`config.mk`:
```
export PLATFORM = asap7
export DESIGN_NAME = mux_scan_ctrl
export DESIGN_NICKNAME = d
export VERILOG_FILES = /design/src/rtl/mux_scan_ctrl.sv
export SDC_FILE = /design/constraint.sdc
export NUM_CORES = 1
export LEC_CHECK = 0
export ABC_AREA = 0
export BUFFER_PORTS_ARGS = -buffer_cell BUFx2_ASAP7_75t_R
export CAP_MARGIN = 20
export CORE_ASPECT_RATIO = 1.1
export CORE_MARGIN = 1.5
export CORE_UTILIZATION = 50
export CORNER = BC
export CTS_CLUSTER_DIAMETER = 5
export DETAILED_ROUTE_END_ITERATION = 10
export HOLD_SLACK_MARGIN = 6.0
export PLACE_DENSITY = 0.75
export SYNTH_ARGS = -nofsm -noshare
export SYNTH_HDL_FRONTEND = slang
export SYNTH_SLANG_ARGS = --single-unit
export TNS_END_PERCENT = 20
```
`constraint.sdc`:
```
# times in ps, capacitances in fF
create_clock -name clk -period 422 [get_ports clk]
set_input_delay 0 -clock clk [delete_from_list [all_inputs] [get_ports clk]]
set_output_delay 0 -clock clk [all_outputs]
set_load 1 [all_outputs]
```
`src/rtl/mux_scan_ctrl.sv`:
```
// Scan sequencer for a 4:1 decoder/tri-state mux: steps the select, samples
// its output per channel and hands each 4-bit frame off on valid/ready.
module mux_scan_ctrl #(
   parameter int SETTLE = 2,
   parameter int CNT_W  = 4
) (
   input  logic             clk,
   input  logic             rst_n,
   input  logic             start,
   input  logic             cont,
   input  logic             y,
   output logic [1:0]       s,
   output logic [3:0]       frame,
   output logic             valid,
   input  logic             ready,
   output logic             busy
);

   typedef enum logic [1:0] {
      ST_IDLE,
      ST_SETTLE,
      ST_SAMPLE,
      ST_WAIT
   } state_t;

   // With no settle time every channel goes straight to its sample cycle.
   localparam logic [CNT_W-1:0] RELOAD     = (SETTLE == 0) ? '0 : CNT_W'(SETTLE - 1);
   localparam state_t           SCAN_ENTRY = (SETTLE == 0) ? ST_SAMPLE : ST_SETTLE;

   state_t           state, state_next;
   logic [1:0]       s_next;
   logic [CNT_W-1:0] cnt, cnt_next;
   logic [3:0]       shadow, shadow_next;
   logic [3:0]       frame_next;
   logic             valid_next;
   logic             take;

   assign take = valid && ready;
   assign busy = (state != ST_IDLE);

   always_ff @(posedge clk or negedge rst_n) begin
      if (!rst_n) begin
         state  <= ST_IDLE;
         s      <= 2'd0;
         cnt    <= '0;
         shadow <= 4'd0;
         frame  <= 4'd0;
         valid  <= 1'b0;
      end else begin
         state  <= state_next;
         s      <= s_next;
         cnt    <= cnt_next;
         shadow <= shadow_next;
         frame  <= frame_next;
         valid  <= valid_next;
      end
   end

   always_comb begin
      state_next  = state;
      s_next      = s;
      cnt_next    = cnt;
      shadow_next = shadow;
      frame_next  = frame;
      valid_next  = valid;

      // A transfer empties the output register unless a new frame loads below.
      if (take) begin
         valid_next = 1'b0;
      end

      case (state)
         ST_IDLE: begin
            s_next = 2'd0;
            if (start || cont) begin
               state_next = SCAN_ENTRY;
               cnt_next   = RELOAD;
            end
         end

         ST_SETTLE: begin
            if (cnt == '0) begin
               state_next = ST_SAMPLE;
            end else begin
               cnt_next = cnt - CNT_W'(1);
            end
         end

         ST_SAMPLE: begin
            shadow_next[s] = y;
            if (s != 2'd3) begin
               s_next     = s + 2'd1;
               cnt_next   = RELOAD;
               state_next = SCAN_ENTRY;
            end else if (!valid || take) begin
               frame_next = shadow_next;
               valid_next = 1'b1;
               s_next     = 2'd0;
               if (cont) begin
                  state_next = SCAN_ENTRY;
                  cnt_next   = RELOAD;
               end else begin
                  state_next = ST_IDLE;
               end
            end else begin
               state_next = ST_WAIT;
            end
         end

         ST_WAIT: begin
            // Completed frame is parked in shadow until the consumer takes the old one.
            if (take) begin
               frame_next = shadow;
               valid_next = 1'b1;
               s_next     = 2'd0;
               if (cont) begin
                  state_next = SCAN_ENTRY;
                  cnt_next   = RELOAD;
               end else begin
                  state_next = ST_IDLE;
               end
            end
         end

         default: begin
            state_next = ST_IDLE;
         end
      endcase
   end

endmodule

```
### Word-level counts from Yosys, hierarchy flattened

Cells that the tools add are included.

| word-level totals | value |
|---|---|
| register bits | 17 |
| latch bits | 0 |
| bits in writable memories | 0 |
| bits in read-only memories | 0 |
| output and inout port bits | 8 |
| logic and storage cells | 65 |
| memories | 0 |

| operators by class | value |
|---|---|
| add/sub/neg operators | 2 |
| $mul | 0 |
| divide/modulo/power cells | 0 |
| $lt $le $gt $ge | 2 |
| equality and inequality tests | 11 |
| shift operators | 0 |
| mux-type cells | 30 |
| bitwise gates (word level) | 0 |
| reductions and logical operators | 14 |

Operator list:

| kind | count |
|---|---|
| two-way mux 4 bit | 9 |
| two-way mux 2 bit | 8 |
| one-hot mux 4 bit (4 select lines) | 1 |
| != test 2 bit (second input constant) | 7 |
| one-hot mux 2 bit (4 select lines) | 1 |
| one-hot mux 4 bit (2 select lines) | 1 |
| AND reduction 4 bit | 2 |
| two-way mux 1 bit | 6 |
| one-hot mux 2 bit (3 select lines) | 1 |
| AND reduction 3 bit | 2 |
| bitwise mux 4 bit | 1 |
| equality test 2 bit (second input constant) | 2 |
| logical NOT 4 bit | 1 |
| nonzero test 2 bit | 2 |
| subtractor 4 x 1 -> 4 bit (second input constant) | 1 |
| < comparator 2 x 3 -> 1 bit (second input constant) | 1 |
| != test 3 bit (second input constant) | 1 |
| nonzero test 3 bit | 1 |
| adder 2 x 1 -> 2 bit (second input constant) | 1 |
| demux 1 bit (select 2 bit) | 1 |
| equality test 2 x 1 -> 1 bit (second input constant) | 1 |
| greater-or-equal comparator 2 x 1 -> 1 bit (second input constant) | 1 |
| logical AND 1 bit | 2 |
| logical NOT 2 bit | 1 |
| 3 further kinds | 4 |

### Logic depth before layout (Yosys ltp)

Gate-level depths: netlist of run 1.

| depth | value |
|---|---|
| word-level depth | 8 |
| depth in mapped cells | 5 |
| gate-level depth less buffers | 4 |

### Worst setup path before layout of run 1

Ideal clock, no wire load.

| path | value |
|---|---|
| path kind | register -> register |
| start | reg state[1] |
| end | reg cnt[0] |
| setup time | 14.7 ps |
| data arrival time | 141.8 ps |
| data required time | 407.3 ps |
| setup slack | 265.5 ps |
| cell stages (with the launch flop) | 6 |
| period minus slack after synthesis | 156.5 ps |
| cells stage by stage | DFFASRHQNx1 > BUFx6f > OR2x6 > AO21x1 > AND4x2 > OA21x2 |

| on the way | value |
|---|---|
| word-level cells in the longest chain between the ends | 3 |
| elaborated cells on any way between the ends | 10 |
| classes of those cells | 7 x eq/ne; 1 x mux; 2 x reduce/logical |

RTL lines:

| item | line | text |
|---|---|---|
| start, declared | 30 | `state_t state, state_next;` |
| start signal, assigned | 50 | `state <= state_next;` |
| equality test 2 bit (tied with other cells) | 72 | `case (state)` |
| != test 3 bit (no line) / != test 2 bit (equally long branches) | -- |  |
| AND reduction 4 bit (no line) | -- |  |
| end signal, assigned | 52 | `cnt <= cnt_next;` |
| end, declared | 32 | `logic [CNT_W-1:0] cnt, cnt_next;` |

Parallel ways exist; a longest one is shown, timed or not.
A chain may end at the register's enable or synchronous reset.

### Worst setup path after layout of run 1

| path | value |
|---|---|
| start | reg state[0] |
| end | reg state[0] |

| on the way | value |
|---|---|
| word-level cells in the longest chain between the ends | 3 |
| elaborated cells on any way between the ends | 9 |
| classes of those cells | 6 x eq/ne; 1 x mux; 2 x reduce/logical |

RTL lines:

| item | line |
|---|---|
| equality test 2 x 1 -> 1 bit (tied with other cells) | 72 |
| != test 2 bit (no line) | -- |
| AND reduction 3 bit (no line) | -- |

Parallel ways exist; a longest one is shown, timed or not.

==> results of run 1 <==
==> synthesized netlist by cell type <==
master        n  area share (%)
AND2x2        4             2.2
AND3x1        2             1.1
AND4x1        6             3.9
AND4x2        2             1.5
AO21x1       13             7.3
AO21x2        1            0.65
AO32x1        1            0.75
AOI21x1       7             5.2
AOI221x1      1             1.3
BUFx3         2             1.1
BUFx4f        1            0.75
BUFx6f        2             1.9
DFFASRHQNx1  17              41
INVx1        13             3.6
INVx2         3             1.1
NAND2x1       5             2.8
NOR2x1        7             3.9
OA211x2       2             1.5
OA21x2        7             4.6
OA22x2        1            0.93
OAI21x1       1            0.75
OAI22x1       3             2.8
OR2x2         4             2.2
OR2x6         1             1.1
OR3x1         6             3.4
OR4x1         2             1.3
OR4x2         1            0.75
TIEHIx1       1            0.28
==> layer usage <==
layer | vias up | GRT usage, % | part of all wire (%)
M3 | 51 | 10.2 | 52
M5 | 0 | 1.69 | 2.8
M1 | 467 | - | -
M6 | 0 | 0 | 0
M4 | 11 | 1.24 | 7.1
M7 | - | 0 | 0
M2 | 648 | 10.0 | 37
==> cell type report <==
class	count	area, um^2
Fill cell	166	10.7
Inverter	16	0.744
Sequential cell	17	6.44
Multi-Input combinational cell	77	7.81
Clock buffer	4	0.452
Tie cell	17	0.744
Tap cell	42	1.22
Timing Repair Buffer	26	1.90
==> how the worst max path moves through the flow <==
stage / start / to / slack, ps / depth (start not counted)
floorplan: state[1] / cnt[0] / 265 / 5
CTS: state[0] / state[0] / 213 / 5
global route: state[0] / state[0] / 206 / 5
finish: state[0] / state[0] / 212 / 5
detailed placement: state[0] / state[1] / 217 / 4
global placement: state[0] / state[1] / 221 / 4
==> registers in the layout (all words and copies together), names as in the netlist <==
signal,flops
cnt,4
frame,4
s,2
shadow,4
state,2
valid,1
==> timing repair <==
item / in CTS / in global routing
endpoints found under the hold margin: 26 / 0
hold buffers: 13 / 0
gates resized for setup: 0 / 0
==> power groups by stage <==
| stage | clock network [mW] | registers, mW | logic (mW) |
|---|---|---|---|
| after floorplan | 0 | 0.106 | 0.173 |
| after global placement | 0 | 0.128 | 0.164 |
| after detailed placement | 0 | 0.129 | 0.166 |
| after CTS | 0.0456 | 0.127 | 0.172 |
| after global routing | 0.0471 | 0.129 | 0.180 |
| final | 0.0456 | 0.127 | 0.172 |
==> through the flow <==
step | std cells | instance area (um^2)
2_1_floorplan | 132 | 16.3
6_report | 199 | 19.3
3_5_place_dp | 182 | 17.9
4_1_cts | 199 | 19.3
3_3_place_gp | 182 | 17.9
5_1_grt | 199 | 19.3
==> kinds of logic after synthesis <==
family	synth area share, %
AND/OR/NAND/NOR	24.3
AO/OA/AOI/OAI	25.7
buffers and inverters	8.49
flip-flops	41.2
other	0.280
==> critical path, cell delays in order (launching register included) <==
cell	delay, ps
DFFASRHQNx1	85
INVx1	35
NAND2x1	21
OA211x2	31
OAI22x1	10
BUFx2	17
==> flow_metrics.py, run 1 <==
metrics = {
    "cts": {
        "cts_setup_buffers": 0,
        "clkTransAtPathRegs_ps": 23,
        "insertion_delay_ps": 33,
        "cts_buffers": 3,
        "cts_sinks": 17,
        "cts.path.max_buffers": 2,
        "cts-root-buf": "BUFx2",
        "cts_tree": "built",
        "htreeDepth": 1,
    },
    "floorplan": {
        "die-height_um": 8.86,
        "core_um2": 30.0,
        "io_pins": 14,
        "start_util_pct": 52.1,
        "die_w_um": 8.33,
        "die-area_um2": 73.8,
        "rows": 21,
    },
    "yosys": {
        "yosysWarnings": 1,
        "synth-seq-area-share_pct": 41.2,
        "synthesis.area_um2": 15.6,
        "synth_cell_types": 28,
        "ys_seq_elements": 17,
        "postSynthAreaPerCell_um2": 0.135,
        "synthCells": 116,
    },
    "sta": {
        "fmax_mhz": 4750,
        "tightestPinTransition_ps": 101,
        "rsz0062_at_grt": "no",
        "finalMaxSlewViolations": 0,
        "setup_ws_ps": 212,
        "final-hold-violation-count": 0,
        "whs_ps": 11.0,
        "setup_viol": 0,
        "fin_crit_ps": 210,
        "setup_tns_ps": 0,
        "maxSlewHeadroom_pct": 68.3,
        "finClkSkew_ps": 2.66,
        "fin_crit_sh_pct": 49.8,
    },
    "cells_and_area": {
        "n_antenna_cell": 0,
        "area_delta_synth_final_pct": 23.6,
        "fin_nets": 164,
        "final_cell_mix": "BUFx2, DFFASRHQNx1, TIEHIx1",
        "utilization_pct": 64.4,
        "layout_commonest_cell": "BUFx2",
        "layout-drive-gt1-share_pct": 35.7,
    },
    "global_routing": {
        "grt_usage_pct": 4.79,
        "grt_pass1_wl_um": 461,
        "grt_max_degree": 18,
        "grt.overflow.total": 0,
        "grt_pass1_vias": 1098,
    },
    "placed_design": {
        "dp_hpwl_um": 213,
        "numPortBuffers": 13,
        "gp_congestion": 0.489,
        "dp_slack_ps": 217,
    },
    "power_and_ir_drop": {
        "p_switching_mw": 0.139,
        "power.leakage_nw": 9.15,
        "switching_share_pct": 40.2,
        "power_mw": 0.344,
        "clockPowerShare_pct": 13.2,
        "p_per_area_nw_per_um2": 17800,
        "comb_power_share_pct": 49.9,
        "seqPwrFrac_pct": 36.8,
        "p_int_mw": 0.206,
        "ir_drop_mv": 7.46,
    },
    "hold_path": {
        "hold_class": "primary input to flop",
        "hold_end": "shadow[2]",
        "hold_depth": 4,
        "holdCritStartpoint": "y",
    },
    "worst_setup_path": {
        "r2r-start": "state[0]",
        "r2r_end": "state[0]",
        "worstSetupPathType": "flop to flop",
        "r2r_cells": 5,
        "regToRegSetupSlack_ps": 212,
        "arrival_ps": 234,
        "cp_max_fo": 16,
        "cp-end-kind": "flop",
        "cp-start-kind": "flop",
        "worst_ep_required_time_ps": 445,
    },
    "routing": {
        "drt_first_pass_iters": 2,
        "antenna_left": 0,
        "drc": 0,
        "wl_m4_um": 20,
        "vias": 1177,
        "drt_iter0_markers": 40,
        "vias_per_cell": 5.91,
        "wire_per_inst_um": 1.41,
        "wl_m3_um": 147,
        "wl_m2_um": 105,
        "routed_wirelength_um": 281,
    },
    "job": {
        "maxCapViolCount": 0,
    },
    "outcome": {
        "status": "finished, final reports clean",
    },
}
Note: power is estimated with default switching activity, not from simulation.
==> inputs of run 2 (changes only) <==
==> constraint.sdc (replaced) <==
# times in ps, capacitances in fF
create_clock -name clk -period 200 [get_ports clk]
set_input_delay 0 -clock clk [delete_from_list [all_inputs] [get_ports clk]]
set_output_delay 0 -clock clk [all_outputs]
set_load 1 [all_outputs]
==> flow_metrics.py, run 2 (synthesis gave the netlist of run 1 again) <==
metrics = {
    "outcome": {
        "status": "finished, final reports clean",
    },
    "sta": {
        "setup_viol": 0,
        "tightestPinTransition_ps": 58.3,
        "finalMaxSlewViolations": 0,
        "setup_tns_ps": 0,
        "whs_ps": 10.8,
        "fin_crit_sh_pct": 86.9,
        "rsz0062_at_grt": "no",
        "maxSlewHeadroom_pct": 81.8,
        "finClkSkew_ps": 2.55,
        "fmax_mhz": 5760,
        "fin_crit_ps": 174,
        "final-hold-violation-count": 0,
        "setup_ws_ps": 26.3,
    },
    "worst_setup_path": {
        "worst_ep_required_time_ps": 222,
        "cp-start-kind": "flop",
        "cp-end-kind": "flop",
        "r2r-start": "state[0]",
        "worstSetupPathType": "flop to flop",
        "cp-endpoint": "frame[2]",
        "worstSetupStartpoint": "state[0]",
        "arrival_ps": 196,
        "regToRegSetupSlack_ps": 26,
        "cp_max_fo": 9,
        "r2r_cells": 5,
        "r2r_end": "frame[2]",
    },
    "cts": {
        "cts.path.max_buffers": 2,
        "cts_buffers": 3,
        "cts-root-buf": "BUFx2",
        "insertion_delay_ps": 34,
        "htreeDepth": 1,
        "cts_sinks": 17,
        "cts_tree": "built",
        "clkTransAtPathRegs_ps": 25,
    },
    "routing": {
        "antenna_left": 0,
        "vias_per_cell": 6.00,
        "vias": 1217,
        "drt_iter0_markers": 54,
        "routed_wirelength_um": 301,
        "wire_per_inst_um": 1.48,
        "drc": 0,
        "drt_first_pass_iters": 2,
    },
    "global_routing": {
        "grt_pass1_wl_um": 497,
        "grt_pass1_vias": 1161,
        "grt.overflow.total": 0,
        "grt_usage_pct": 5.24,
        "grt_max_degree": 18,
    },
    "placed_design": {
        "numPortBuffers": 13,
        "dp_hpwl_um": 218,
        "dp_slack_ps": 30.4,
        "gp_congestion": 0.479,
    },
    "floorplan": {
        "io_pins": 14,
        "start_util_pct": 52.1,
        "rows": 21,
        "die_w_um": 8.33,
        "die-area_um2": 73.8,
        "core_um2": 30.0,
        "die-height_um": 8.86,
    },
    "hold_path": {
        "hold_class": "primary input to flop",
        "holdCritStartpoint": "y",
    },
    "cells_and_area": {
        "utilization_pct": 65.5,
        "n_antenna_cell": 0,
        "layout_commonest_cell": "BUFx2",
        "fin_nets": 168,
        "layout-drive-gt1-share_pct": 37.3,
        "final_cell_mix": "BUFx2, DFFASRHQNx1, TIEHIx1",
        "area_delta_synth_final_pct": 25.8,
        "largestRegisters": "cnt: 4 flops, frame: 4 flops, shadow: 4 flops",
    },
    "power_and_ir_drop": {
        "power.leakage_nw": 9.45,
        "ir_drop_mv": 16.9,
        "p_switching_mw": 0.303,
        "comb_power_share_pct": 55.5,
        "seqPwrFrac_pct": 31.3,
        "p_per_area_nw_per_um2": 38300,
        "clockPowerShare_pct": 13.2,
        "p_int_mw": 0.450,
        "switching_share_pct": 40.2,
    },
    "job": {
        "maxCapViolCount": 0,
    },
}
-- run 2: cell types whose count changed in the layout (fill, tap and decap cells not counted) --
cell	before	now
BUFx3	0	4
-- run 2: per-layer routing --
metal	global-route usage (%)	vias up	wire length (um)
M3	11.9	62	169
M4	1.57	12	24
M1	-	475	-
M5	1.97	0	11
M2	9.80	668	95
M6	0	0	0
M7	0	-	0
-- run 2: power by group through the flow --
stage | registers [mW] | logic (mW) | clock network [mW]
6_report | 0.235 | 0.418 | 0.0992
5_1_grt | 0.238 | 0.437 | 0.102
4_1_cts | 0.236 | 0.419 | 0.0981
3_5_place_dp | 0.239 | 0.405 | 0
3_3_place_gp | 0.238 | 0.400 | 0
2_1_floorplan | 0.223 | 0.366 | 0
-- run 2: worst min path at each step --
stage                end  cells past startpoint
2_1_floorplan     cnt[0]                      0
5_1_grt        shadow[2]                      4
4_1_cts        shadow[3]                      4
3_5_place_dp   shadow[1]                      1
6_report       shadow[0]                      4
3_3_place_gp   shadow[1]                      1
-- run 2: metrics by stage --
step,cell area (um^2),power [mW],std cells
after global placement,18.3,0.638,186
after detailed placement,18.3,0.644,186
after global routing,19.7,0.777,203
after floorplan,16.3,0.589,132
final,19.7,0.753,203
after CTS,19.7,0.753,203
-- run 2: repair_timing --
action                                 in CTS  in global routing
setup buffers                               0                  0
endpoints found under the hold margin      26                  0
hold buffers                               13                  0
resized for setup                           0                  0
-- run 2: worst max-delay path, cell delays in order (launching register included) --
cell,delay [ps]
DFFASRHQNx1,60
BUFx3,26
NOR2x1,11
AO21x2,24
NAND2x1,20
OA21x2,21
-- run 2: layout make-up --
| cell class | instances | area, um^2 |
|---|---|---|
| inverters | 16 | 0.744 |
| repair buffers | 30 | 2.25 |
| fillers | 172 | 10.3 |
| well taps | 42 | 1.22 |
| multi-input cells | 77 | 7.81 |
| flip-flops and latches | 17 | 6.44 |
| tie cells | 17 | 0.744 |
| clock buffers | 4 | 0.452 |
